[config.mk]
export PLATFORM = asap7
export DESIGN_NAME = alu_result_buffer
export DESIGN_NICKNAME = d
export VERILOG_FILES = /design/src/rtl/alu_result_buffer.sv
export SDC_FILE = /design/constraint.sdc
export NUM_CORES = 1
export LEC_CHECK = 0
export ABC_AREA = 0
export BUFFER_PORTS_ARGS = -buffer_cell BUFx2_ASAP7_75t_R
export CORE_AREA = 1 1 17.5 17.7
export CORNER = BC
export DETAILED_ROUTE_END_ITERATION = 6
export DIE_AREA = 0 0 18.5 18.7
export HOLD_SLACK_MARGIN = 15.0
export PLACE_DENSITY_LB_ADDON = 0.05
export SYNTH_ARGS = -nofsm -noshare
export SYNTH_HDL_FRONTEND = slang
export SYNTH_SLANG_ARGS = --single-unit
[constraint.sdc]
# times in ps, capacitances in fF
create_clock -name clk -period 390 [get_ports clk]
set_clock_uncertainty 20 [all_clocks]
set_input_delay 0 -clock clk [delete_from_list [all_inputs] [get_ports clk]]
set_output_delay 0 -clock clk [all_outputs]
set_load 2 [all_outputs]
[src/rtl/alu_result_buffer.sv]
// Result FIFO behind alu_32bit: buffers {result, opcode, masked flags} with a
// valid/ready handshake and keeps sticky status flags for software and debug.
module alu_result_buffer #(
   parameter int DEPTH = 4,
   parameter int CW    = $clog2(DEPTH+1)
) (
   input  logic          clk,
   input  logic          rst_n,
   input  logic          in_valid,
   output logic          in_ready,
   input  logic [31:0]   in_result,
   input  logic [2:0]    in_opcode,
   input  logic          in_zero,
   input  logic          in_carry,
   input  logic          in_overflow,
   output logic          out_valid,
   input  logic          out_ready,
   output logic [31:0]   out_result,
   output logic [2:0]    out_opcode,
   output logic [2:0]    out_flags,
   output logic [2:0]    sticky_flags,
   input  logic          sticky_clr,
   output logic [CW-1:0] count
);

   localparam int AW = $clog2(DEPTH);

   typedef struct packed {
      logic [31:0] result;
      logic [2:0]  opcode;
      logic [2:0]  flags;   // {overflow, carry, zero}
   } entry_t;

   entry_t        mem [DEPTH];
   logic [AW-1:0] wptr, rptr;
   logic          push, pop, arith;
   logic [2:0]    mflags;
   entry_t        head;

   assign in_ready  = (count != CW'(DEPTH));
   assign out_valid = (count != '0);
   assign push      = in_valid && in_ready;
   assign pop       = out_valid && out_ready;

   // Carry and overflow only mean something for ADD/SUB.
   assign arith  = (in_opcode == 3'b000) || (in_opcode == 3'b001);
   assign mflags = {in_overflow & arith, in_carry & arith, in_zero};

   assign head       = mem[rptr];
   assign out_result = head.result;
   assign out_opcode = head.opcode;
   assign out_flags  = head.flags;

   always_ff @(posedge clk or negedge rst_n) begin
      if (!rst_n) begin
         for (int i = 0; i < DEPTH; i++) mem[i] <= '0;
         wptr <= '0;
         rptr <= '0;
      end else begin
         if (push) begin
            mem[wptr] <= '{result: in_result, opcode: in_opcode, flags: mflags};
            wptr      <= wptr + AW'(1);
         end
         if (pop) rptr <= rptr + AW'(1);
      end
   end

   always_ff @(posedge clk or negedge rst_n) begin
      if (!rst_n) begin
         count <= '0;
      end else begin
         case ({push, pop})
            2'b10:   count <= count + CW'(1);
            2'b01:   count <= count - CW'(1);
            default: count <= count;
         endcase
      end
   end

   // Clear wins first, so a racing push leaves only its own flags.
   always_ff @(posedge clk or negedge rst_n) begin
      if (!rst_n)          sticky_flags <= '0;
      else if (sticky_clr) sticky_flags <= push ? mflags : 3'b000;
      else if (push)       sticky_flags <= sticky_flags | mflags;
   end

endmodule

Word level (Yosys, flattened, before mapping)
Index checks and enable logic that the tools add are counted.
{ "op_classes": {"n_addsub": 4, "n_lt_le_gt_ge": 3, "eq_ne": 4, "n_mux": 10, "bitwise": 5, "reduce_logical": 8} }
{ "op_table": {"columns": ["cell", "count"], "rows": [
  ["bitwise mux 152 bit", 1],
  ["2-to-1 mux 38 bit", 3],
  ["binary-select mux 38 bit (select 2 bit)", 1],
  ["demux 38 bit (select 2 bit)", 1],
  ["2-to-1 mux 3 bit", 3],
  ["greater-or-equal comparator 3 bit (second input constant)", 2],
  ["inverter 2 -> 3 bit", 2],
  ["case mux 3 bit (2 select lines)", 1],
  ["adder 2 x 1 -> 2 bit (second input constant)", 2],
  ["nonzero test 2 bit", 2],
  ["adder 3 x 1 -> 3 bit (second input constant)", 1],
  ["== test 3 x 1 -> 1 bit (second input constant)", 1],
  ["logical AND 1 bit", 3],
  ["logical NOT 3 bit", 1],
  ["less-than comparator 3 x 1 -> 1 bit (second input constant)", 1],
  ["!= test 3 bit (second input constant)", 1],
  ["OR 3 bit", 1],
  ["nonzero test 3 bit", 1],
  ["subtractor 3 x 1 -> 3 bit (second input constant)", 1],
  ["bitwise AND 1 bit", 2],
  ["== test 2 x 1 -> 1 bit (second input constant)", 1],
  ["== test 2 bit (second input constant)", 1],
  ["logical OR 1 bit", 1]
]} }
{ "word_totals": {"regBits": 162, "inputBits": 43, "out_inout_bits": 46, "word_cells": 50} }

Longest topological paths before layout
Gate-level depths: netlist (run 1).
{ "logic_depth": {"word_depth": 6, "mapped_depth": 7, "ltp_nobuf": 4} }

Least setup slack after synthesis (run 1)
OpenSTA, ideal clock, no wires.
{ "synth_path": {"path_kind": "reg2reg", "from": "reg count[0]", "to": "reg mem[96] (netlist name)", "setup_time_ps": 14.8, "t_arrival_ps": 156.5, "required_time_ps": 355.2, "slack_ps": 198.7, "path_stages_with_launch": 7, "n_path_buf": 2, "period_less_slack_ps": 191.3, "cell_sequence": "DFFASRHQNx1 -> NAND2x1 -> OA211x2 -> BUFx6f -> BUFx6f -> AND3x1 -> AO21x1"} }
{ "synth_via": {"elab_chain_len": 2} }
{ "synth_lines": {"columns": ["element", "line_no", "text"], "rows": [
  ["from (decl)", "23", "output logic [CW-1:0] count"],
  ["from (signal assigned)", "73", "2'b10: count <= count + CW'(1);"],
  ["from (signal assigned)", "74", "2'b01: count <= count - CW'(1);"],
  ["from (signal assigned)", "75", "default: count <= count;"],
  ["!= test 3 bit", "40", "assign in_ready = (count != CW'(DEPTH));"],
  ["logical AND 1 bit", "42", "assign push = in_valid && in_ready;"],
  ["to (signal, indexed assignment)", "61", "mem[wptr] <= '{result: in_result, opcode: in_opcode, flags: mflags};"],
  ["to (decl)", "34", "entry_t mem [DEPTH];"]
]} }
Every way passes these cells.
A chain may end at the register's enable or synchronous reset.

Worst setup path after layout (run 1)
{ "layout_path": {"from": "reg rptr[0]", "to": "out out_result[2]"} }
{ "layout_via": {"elab_chain_len": 4} }
{ "layout_lines": {"columns": ["element", "line_no", "text"], "rows": [
  ["from (decl)", "35", "logic [AW-1:0] wptr, rptr;"],
  ["from (signal assigned)", "64", "if (pop) rptr <= rptr + AW'(1);"],
  ["inverter 2 -> 3 bit (implied by the code)", "49", "assign head = mem[rptr];"],
  ["binary-select mux 38 bit (select 2 bit)", "49", null],
  ["2-to-1 mux 38 bit (implied by the code) (2 in a row)", "49", null],
  ["to (decl)", "18", "output logic [31:0] out_result,"]
]} }
Every way passes these cells. The select of a mux whose other input is x is not followed.

==> flow_metrics.env, run 1 <==
export IMPL_outcome="finished, final reports clean"
export IMPL_r2r_start="count[0]"
export IMPL_hpwl_microns=1461
export IMPL_avgSynthCellArea_sq_um=0.1481
export IMPL_cts_tree="built"
export IMPL_dr_first_iter_drc_count=170
export IMPL_finalNetCount=1445
export IMPL_synth_ff_type="DFFASRHQNx1"
export IMPL_p_sw_mw=1.429
export IMPL_cp_required_ps=370
export IMPL_finalCriticalPeriod_ps=288.9
export IMPL_worst_pin_slew_ps=233.3
export IMPL_rsz0062_at_grt="false"
export IMPL_seqPwrFrac_pct=32.6
export IMPL_cts_sinks=162
export IMPL_design_core_area_sq_um=271.3
export IMPL_grt_busiest_layer="M2"
export IMPL_cp_endpoint="out_result[2]"
export IMPL_fillCellCount=1579
export IMPL_start_util_pct=44.33
export IMPL_utilization_pct=60.61
export IMPL_synthCells=812
export IMPL_rr_endpoint="mem[131]"
export IMPL_finalMaxSlewViolations=0
export IMPL_ff_latch_area_sq_um=61.41
export IMPL_p_comb_share_pct=52.8
export IMPL_critPathLaunch="rptr[0]"
export IMPL_cts_root_buf="BUFx4"
export IMPL_fmax_mhz=3462
export IMPL_die_x_microns=18.50
export IMPL_place_congestion=0.5153
export IMPL_numCtsBuffers=17
export IMPL_grt_pass1_vias=8585
export IMPL_startpoint_type="register"
export IMPL_min_path_type="in2reg"
export IMPL_wirelength_microns=2689
export IMPL_setup_tns_ps=0
export IMPL_synth_seq_area_share_pct=51.07
export IMPL_cts_max_level=4
export IMPL_clk_latency_ps=62
export IMPL_use_m3_pct=18.87
export IMPL_grt_usage_pct=9.129
export IMPL_cp_max_fo=31
export IMPL_yosys_area_top_type="DFFASRHQNx1"
export IMPL_routed_via_density=6.271
export IMPL_setup_worst_path_class="reg2out"
export IMPL_use_m4_pct=2.362
export IMPL_yosys_top_cells_area="DFFASRHQNx1 (51%), AO21x1 (13%), NOR2x1 (8.6%)"
export IMPL_final_area_sq_um=164.4
export IMPL_cp_arrival_ps=269
export IMPL_synth_most_common_cell="AO21x1"
export IMPL_first_pass_iters=3
export IMPL_p_per_area_mw_per_mm2=23680
export IMPL_postPlaceCellArea_sq_um=132.0
export IMPL_grtUsagem2_pct=21.48
export IMPL_rr_worst_depth=6
export IMPL_synth_async_reset_ratio_pct=100.0
export IMPL_rrSetupSlack_ps=123
export IMPL_hold_viol_final=0
export IMPL_clk_pin_slew_ps=14
export IMPL_p_int_mw=2.465
export IMPL_worstHoldStart="in_result[6]"
export IMPL_num_vias=9639
export IMPL_io_buffers=88
export IMPL_grt_pass1_wl_microns=4136
export IMPL_cp_end_kind="output port"
export IMPL_synthTopCellsByCount="AO21x1 (172), DFFASRHQNx1 (162), NOR2x1 (118)"
export IMPL_ys_types=24
export IMPL_yosys_warnings=1
export IMPL_final_antenna_net_count=0
export IMPL_cts_path_max_buffers=2
export IMPL_clkPwrFrac_pct=14.6
export IMPL_maxSlewHeadroom_pct=27.11
export IMPL_drc=0
export IMPL_setup_violations=0
export IMPL_synth_cell_area_sq_um=120.2
export IMPL_power_leakage_nw=78.35
export IMPL_grt_max_degree=115
export IMPL_max_cap_violations=0
export IMPL_synth_top_cell_area_share_pct=51.07
export IMPL_ys_ff_latch=162
export IMPL_die_area_sq_um=346.0
export IMPL_post_drt_wl_per_cell_microns=1.750
export IMPL_antenna_cells=0
export IMPL_num_rows=61
export IMPL_min_period_over_period_pct=74.07
export IMPL_vdd_drop_max_mv=8.999
export IMPL_die_h_microns=18.70
export IMPL_gr_total_overflow=0
export IMPL_drive_gt1_share_pct=43.82
export IMPL_switching_share_pct=36.69
export IMPL_multi_input_area_sq_um=49.81
export IMPL_boundaryPins=89
export IMPL_syn_to_final_growth_pct=36.74
-- worst max-delay path, cell delays in order (launching register included) --
cell and delay, ps:
DFFASRHQNx1 48, INVx2 65, BUFx3 42, AOI21x1 12, AO21x1 17, BUFx2 16
-- area by class of cell --
type | count | share of cell area [%]
sequential | 162 | 37.35
clock buffer | 22 | 2.554
tie | 162 | 4.310
inverter | 51 | 1.366
clock inverter | 10 | 0.5409
tap | 122 | 2.164
timing repair buffer | 475 | 21.42
multi-input combinational | 533 | 30.29
-- registers in the layout, indices dropped and copies added (netlist names) --
name and cells:
mem 152, sticky_flags 3, rptr 2, wptr 2, count 3
-- how the worst min path moves through the flow --
stage | slack, ps | endpoint | depth (start not counted)
final | 17 | mem[50] | 9
after global routing | 16 | rptr[1] | 8
after CTS | -66 | mem[20] | 2
after detailed placement | -0.7 | mem[30] | 2
after global placement | -0.7 | mem[3] | 2
after floorplan | -37 | count[0] | 0
-- stage by stage --
stage               hold slack [ps]  setup WS [ps]  std cells  total power, mW
floorplan                    -36.90          198.7        973            2.810
detailed placement          -0.7344          134.7       1131            3.075
CTS                          -65.67          98.61       1400            3.818
finish                        17.17          101.1       1537            3.894
global route                  16.37          91.97       1537            4.037
global placement            -0.7201          137.4       1131            3.069
-- layout by cell type (no fill, tap or decap), drive strengths merged --
cell / synthesis / layout
OAI21: 1 / 1
OA21: 2 / 2
AO21: 192 / 192
DFFASRHQN: 162 / 162
OA211: 42 / 42
OR3: 3 / 3
AOI21: 39 / 39
BUF: 65 / 497
AND2: 41 / 41
NAND2: 44 / 44
XOR2: 2 / 2
AO32: 3 / 3
NOR2: 118 / 118
AND3: 41 / 41
TIEHI: 1 / 162
INV: 51 / 61
OR2: 2 / 2
OA222: 1 / 1
XNOR2: 2 / 2
-- per-layer routing --
layer | routed length [microns] | vias to the layer above | share of wire (%)
M7 | 0 | - | 0
M2 | 1083 | 5451 | 40
M1 | - | 3723 | -
M3 | 1363 | 403 | 51
M4 | 188 | 62 | 7.0
M6 | 0 | 0 | 0
M5 | 54 | 0 | 2.0
-- cell families after synthesis --
logic type / share of synthesized area (%)
AOI/OAI and AO/OA: 22.77
and+or+nand+nor: 18.12
DFF: 51.07
buffers and inverters: 7.469
xor gates and xnor gates: 0.5335
other: 0.03638
-- power by group through the flow --
stage	registers (mW)	logic, mW	clock network (mW)
3_3_place_gp	1.28	1.79	0
3_5_place_dp	1.28	1.79	0
2_1_floorplan	1.26	1.55	0
4_1_cts	1.27	1.97	0.575
6_report	1.27	2.06	0.570
5_1_grt	1.29	2.16	0.593
-- repair_timing --
item	in CTS	in global routing
hold endpoints to repair	324	236
resized for setup	0	0
hold buffers	237	137
setup buffers	0	0
(Power assumes the default switching activity.)
==> inputs of run 2 (changes only) <==
==> constraint.sdc (replaced) <==
# times in ps, capacitances in fF
create_clock -name clk -period 285 [get_ports clk]
set_clock_uncertainty 20 [all_clocks]
set_input_delay 0 -clock clk [delete_from_list [all_inputs] [get_ports clk]]
set_output_delay 0 -clock clk [all_outputs]
set_load 2 [all_outputs]
==> flow_metrics.env, run 2 (synthesis results as in run 1) <==
export IMPL_largest_reg_flops=152
export IMPL_min_period_over_period_pct=94.07
export IMPL_finalMaxSlewViolations=0
export IMPL_startpoint_type="register"
export IMPL_place_congestion=0.5180
export IMPL_syn_to_final_growth_pct=38.18
export IMPL_final_cell_mix="BUFx2 (476), AO21x1 (172), DFFASRHQNx1 (162), TIEHIx1 (162), NOR2x1 (118)"
export IMPL_cp_required_ps=265
export IMPL_grt_pass1_wl_microns=4121
export IMPL_dpl_cell_count=1139
export IMPL_grt_pass1_vias=8444
export IMPL_numCtsBuffers=17
export IMPL_cts_max_level=4
export IMPL_start_util_pct=44.33
export IMPL_maxSlewHeadroom_pct=62.04
export IMPL_die_h_microns=18.70
export IMPL_power_mw=5.385
export IMPL_final_antenna_net_count=0
export IMPL_power_leakage_nw=79.56
export IMPL_grtUsagem2_pct=22.38
export IMPL_cts_root_buf="BUFx4"
export IMPL_first_pass_iters=4
export IMPL_setup_tns_ps=0
export IMPL_instances_no_fill=1558
export IMPL_num_rows=61
export IMPL_hpwl_microns=1491
export IMPL_final_common_cell="BUFx2"
export IMPL_rsz0062_at_grt="false"
export IMPL_postPlaceCellArea_sq_um=132.8
export IMPL_max_cap_violations=0
export IMPL_post_drt_wl_per_cell_microns=1.745
export IMPL_use_m3_pct=18.32
export IMPL_final_area_sq_um=166.2
export IMPL_cts_sinks=162
export IMPL_vdd_drop_max_mv=12.89
export IMPL_clk_latency_ps=63
export IMPL_reg_top3="mem (152), count (3), sticky_flags (3)"
export IMPL_cp_arrival_ps=248
export IMPL_min_path_type="in2async"
export IMPL_die_area_sq_um=346.0
export IMPL_cts_path_max_buffers=2
export IMPL_drive_gt1_share_pct=44.64
export IMPL_holdWs_ps=16.93
export IMPL_wirelength_microns=2718
export IMPL_hold_viol_final=0
export IMPL_boundaryPins=89
export IMPL_setup_ws_ps=16.91
export IMPL_use_m4_pct=2.193
export IMPL_routed_via_density=6.211
export IMPL_outcome="finished, final reports clean"
export IMPL_ff_latch_area_sq_um=61.41
export IMPL_design_core_area_sq_um=271.3
export IMPL_cts_tree="built"
export IMPL_fillCellCount=1572
export IMPL_drc=0
export IMPL_antenna_cells=0
export IMPL_pre_cts_ws_ps=67.72
export IMPL_setup_worst_path_class="reg2out"
export IMPL_gr_total_overflow=0
export IMPL_top_register="mem"
export IMPL_worst_pin_slew_ps=121.5
export IMPL_multi_input_area_sq_um=49.81
export IMPL_io_buffers=88
export IMPL_fmax_mhz=3730
export IMPL_setup_violations=0
export IMPL_clk_pin_slew_ps=14
export IMPL_die_x_microns=18.50
export IMPL_slowest_delay_ps=50
export IMPL_num_vias=9677
export IMPL_cp_max_fo=99
export IMPL_crit_slowest_cell="DFFASRHQNx1"
export IMPL_finalNetCount=1466
export IMPL_finalCriticalPeriod_ps=268.1
export IMPL_cp_end_kind="output port"
export IMPL_grt_usage_pct=9.172
export IMPL_dr_first_iter_drc_count=192
export IMPL_p_per_area_mw_per_mm2=32410
export IMPL_grt_busiest_layer="M2"
export IMPL_path_cells="BUFx8 > OA211x2 > AO21x1 > BUFx2"
export IMPL_grt_max_degree=100
export IMPL_utilization_pct=61.25
[run 2: cell types whose count changed in the layout (fill, tap and decap cells not counted)]
cell	delta
BUFx3	+5
BUFx6f	+2
BUFx12	+2
INVx4	-2
BUFx8	-3
INVx3	+2
BUFx2	+15
[run 2: layout make-up]
type,instances,share of cell area (%)
Sequential cell,162,36.96
Multi-Input combinational cell,533,29.98
Timing Repair Buffer,496,22.25
Tie cell,162,4.265
Clock buffer,22,2.536
Tap cell,122,2.141
Inverter,51,1.351
Clock inverter,10,0.5177
[run 2: per-layer routing]
layer,wire (microns),up-vias,share of wire [%]
M1,-,3765,-
M2,1108,5402,41
M3,1349,447,50
M4,201,63,7.4
M5,60,0,2.2
M6,0,0,0
M7,0,-,0
[run 2: repair_timing]
| action | 4_1_cts | 5_1_grt |
|---|---|---|
| setup buffers | 0 | 0 |
| gates resized for setup | 0 | 1 |
| hold buffers | 237 | 150 |
| endpoints found under the hold margin | 324 | 89 |
| setup endpoints to repair | 0 | 1 |
[run 2: worst paths after layout]
kind	from	end	slack [ps]	cells past startpoint
worst max-delay path	rptr[0]	out_opcode[2]	17	4
worst min-delay path	rst_n	mem[38]	17	9
worst max register to register	count[0]	mem[21]	46	7
worst min register to register	mem[90]	mem[90]	28	2
max in group asynchronous	rst_n	wptr[1]	171	9
min in group clk	in_result[15]	mem[135]	18	9
[run 2: where the power goes]
group          leakage, nW  switching (mW)  internal (mW)
Sequential            18.5           0.298           1.44
Clock                 4.62           0.351          0.431
Combinational         56.5            1.32           1.55
[run 2: critical path, delay by kind of cell, from the launching register on]
family | cells | cell delay (ps)
AOI/OAI and AO/OA | 2 | 59
DFF | 1 | 50
buffers and inverters | 2 | 59
==> inputs of run 3 (changes only) <==
--- a/config.mk
+++ b/config.mk
@@ -5,12 +5,12 @@
 export SDC_FILE = /design/constraint.sdc
 export NUM_CORES = 1
 export LEC_CHECK = 0
-export ABC_AREA = 0
+export ABC_AREA = 1
 export BUFFER_PORTS_ARGS = -buffer_cell BUFx2_ASAP7_75t_R
-export CORE_AREA = 1 1 17.5 17.7
+export CORE_AREA = 1 1 17.2 17.4
 export CORNER = BC
 export DETAILED_ROUTE_END_ITERATION = 6
-export DIE_AREA = 0 0 18.5 18.7
+export DIE_AREA = 0 0 18.2 18.4
 export HOLD_SLACK_MARGIN = 15.0
 export PLACE_DENSITY_LB_ADDON = 0.05
 export SYNTH_ARGS = -nofsm -noshare
==> flow_metrics.env, run 3 <==
export IMPL_outcome="finished, final reports clean"
export IMPL_first_pass_iters=4
export IMPL_yosys_top_cells_area="DFFASRHQNx1 (53%), AO21x1 (17%), NAND2x1 (9.0%)"
export IMPL_dpl_cell_count=1102
export IMPL_maxSlewHeadroom_pct=55.47
export IMPL_clk_pin_slew_ps=15
export IMPL_r2r_start="count[2]"
export IMPL_cp_end_kind="output port"
export IMPL_utilization_pct=62.48
export IMPL_finalCriticalPeriod_ps=270.5
export IMPL_drc=0
export IMPL_yosys_warnings=1
export IMPL_clk_latency_ps=63
export IMPL_finalMaxSlewViolations=0
export IMPL_finalNetCount=1410
export IMPL_max_cap_violations=0
export IMPL_holdWs_ps=15.72
export IMPL_setup_violations=0
export IMPL_final_antenna_net_count=0
export IMPL_cp_arrival_ps=251
export IMPL_cts_max_level=4
export IMPL_synth_async_reset_ratio_pct=100.0
export IMPL_hold_viol_final=0
export IMPL_rr_worst_depth=8
export IMPL_power_leakage_nw=78.26
export IMPL_rr_endpoint="mem[138]"
export IMPL_gr_total_overflow=0
export IMPL_largest_reg_flops=152
export IMPL_startpoint_type="register"
export IMPL_dr_first_iter_drc_count=129
export IMPL_top_register="mem"
export IMPL_synthTopCellsByCount="AO21x1 (229), DFFASRHQNx1 (162), NAND2x1 (119)"
export IMPL_fillCellCount=1442
export IMPL_p_per_area_mw_per_mm2=33040
export IMPL_num_vias=9365
export IMPL_grt_pass1_vias=8269
export IMPL_antenna_cells=0
export IMPL_worstHoldStart="in_result[25]"
export IMPL_design_core_area_sq_um=261.6
export IMPL_start_util_pct=44.45
export IMPL_cts_root_buf="BUFx4"
export IMPL_num_rows=60
export IMPL_setup_worst_path_class="reg2out"
export IMPL_cts_sinks=162
export IMPL_worst_pin_slew_ps=142.5
export IMPL_routed_via_density=6.243
export IMPL_vdd_drop_max_mv=16.77
export IMPL_cts_path_max_buffers=2
export IMPL_reg_top3="mem (152), count (3), sticky_flags (3)"
export IMPL_io_buffers=88
export IMPL_numCtsBuffers=17
export IMPL_avgSynthCellArea_sq_um=0.1518
export IMPL_fmax_mhz=3696
export IMPL_min_path_type="in2reg"
export IMPL_critPathLaunch="rptr[1]"
export IMPL_synthCells=766
export IMPL_rrSetupSlack_ps=37
export IMPL_cts_tree="built"
export IMPL_cts_setup_buffers=0
export IMPL_grt_max_degree=77
export IMPL_die_h_microns=18.40
export IMPL_ys_ff_latch=162
export IMPL_min_period_over_period_pct=94.92
export IMPL_cp_required_ps=265
export IMPL_cp_endpoint="out_result[10]"
export IMPL_hpwl_microns=1453
export IMPL_setup_tns_ps=0
export IMPL_die_x_microns=18.20
export IMPL_synth_top_cell_area_share_pct=52.82
export IMPL_place_congestion=0.5335
export IMPL_synth_ff_type="DFFASRHQNx1"
export IMPL_wirelength_microns=2664
export IMPL_ff_latch_area_sq_um=61.41
export IMPL_syn_to_final_growth_pct=40.57
export IMPL_synth_most_common_cell="AO21x1"
export IMPL_setup_ws_ps=14.47
export IMPL_multi_input_area_sq_um=48.89
export IMPL_synth_seq_area_share_pct=52.82
export IMPL_post_drt_wl_per_cell_microns=1.776
export IMPL_yosys_area_top_type="DFFASRHQNx1"
export IMPL_rsz0062_at_grt="false"
export IMPL_grt_usage_pct=9.408
export IMPL_cp_max_fo=76
export IMPL_final_cell_mix="BUFx2 (453), AO21x1 (229), DFFASRHQNx1 (162), TIEHIx1 (162), NAND2x1 (119)"
export IMPL_die_area_sq_um=334.9
export IMPL_grt_pass1_wl_microns=4111
export IMPL_final_common_cell="BUFx2"
export IMPL_synth_cell_area_sq_um=116.3
export IMPL_ys_types=24
export IMPL_pre_cts_ws_ps=60.03
export IMPL_drive_gt1_share_pct=43.55
export IMPL_instances_no_fill=1500
export IMPL_boundaryPins=89
[run 3: cell count changes after synthesis, sizes merged, moves of 7 or more]
cell	before	now
AND2	41	1
AND3	41	2
AO21	192	229
AOI21	39	2
BUF	65	58
INV	51	14
NAND2	44	122
NOR2	118	82
OA21	2	76
OA211	42	0
[run 3: power by group]
group	switching [mW]	internal, mW
sequential	0.312	1.47
clock	0.380	0.391
combinational	1.30	1.54
[run 3: repair_timing]
item / 4_1_cts / 5_1_grt
setup endpoints to repair: 0 / 29
endpoints found under the hold margin: 324 / 79
gates resized for setup: 0 / 1
hold buffers: 231 / 135
[run 3: critical path, stage by stage, from the launching register on]
cell and delay (ps):
DFFASRHQNx1 45, BUFx4 58, AO21x1 31, AO21x1 17, NAND2x1 9, BUFx2 15
[run 3: final cells by class]
class                      instances  share of cell area (%)
clock buffer                      18                   2.204
clock inverter                    14                   1.481
multi-input combinational        531                   29.91
sequential                       162                   37.58
tie                              162                   4.336
inverter                          14                  0.3836
timing repair buffer             479                   21.96
tap                              120                   2.141
[run 3: kinds of logic (layout without fill, tap and decap cells)]
kind of cell	after synthesis	count (layout)	synth area share, %
other cells	1	162	0.03762
simple gates	211	211	16.29
xor+xnor	6	6	0.8277
compound gates	314	314	24.83
buf+inv	72	525	5.192
flops	162	162	52.82
[run 3: worst min path at each step]
stage / to / slack, ps / depth (start not counted)
final: mem[107] / 16 / 9
after global routing: mem[125] / 16 / 9
after CTS: mem[124] / -66 / 2
after detailed placement: mem[44] / -2 / 1
after global placement: mem[44] / -1 / 1
after floorplan: count[0] / -37 / 0
[run 3: per-stage QoR]
stage | power (mW) | cell area, sq um
after floorplan | 3.889 | 123.3
final | 5.399 | 163.4
after CTS | 5.301 | 153.6
after global routing | 5.593 | 163.4
after global placement | 4.312 | 130.7
after detailed placement | 4.318 | 130.7
[run 3: metal layers]
metal | GRT usage (%) | vias to the layer above | wire (microns)
M7 | 0 | - | 0
M6 | 0 | 0 | 0
M5 | 1.973 | 0 | 57
M4 | 2.864 | 64 | 219
M3 | 18.30 | 450 | 1311
M2 | 23.36 | 5246 | 1076
M1 | - | 3605 | -
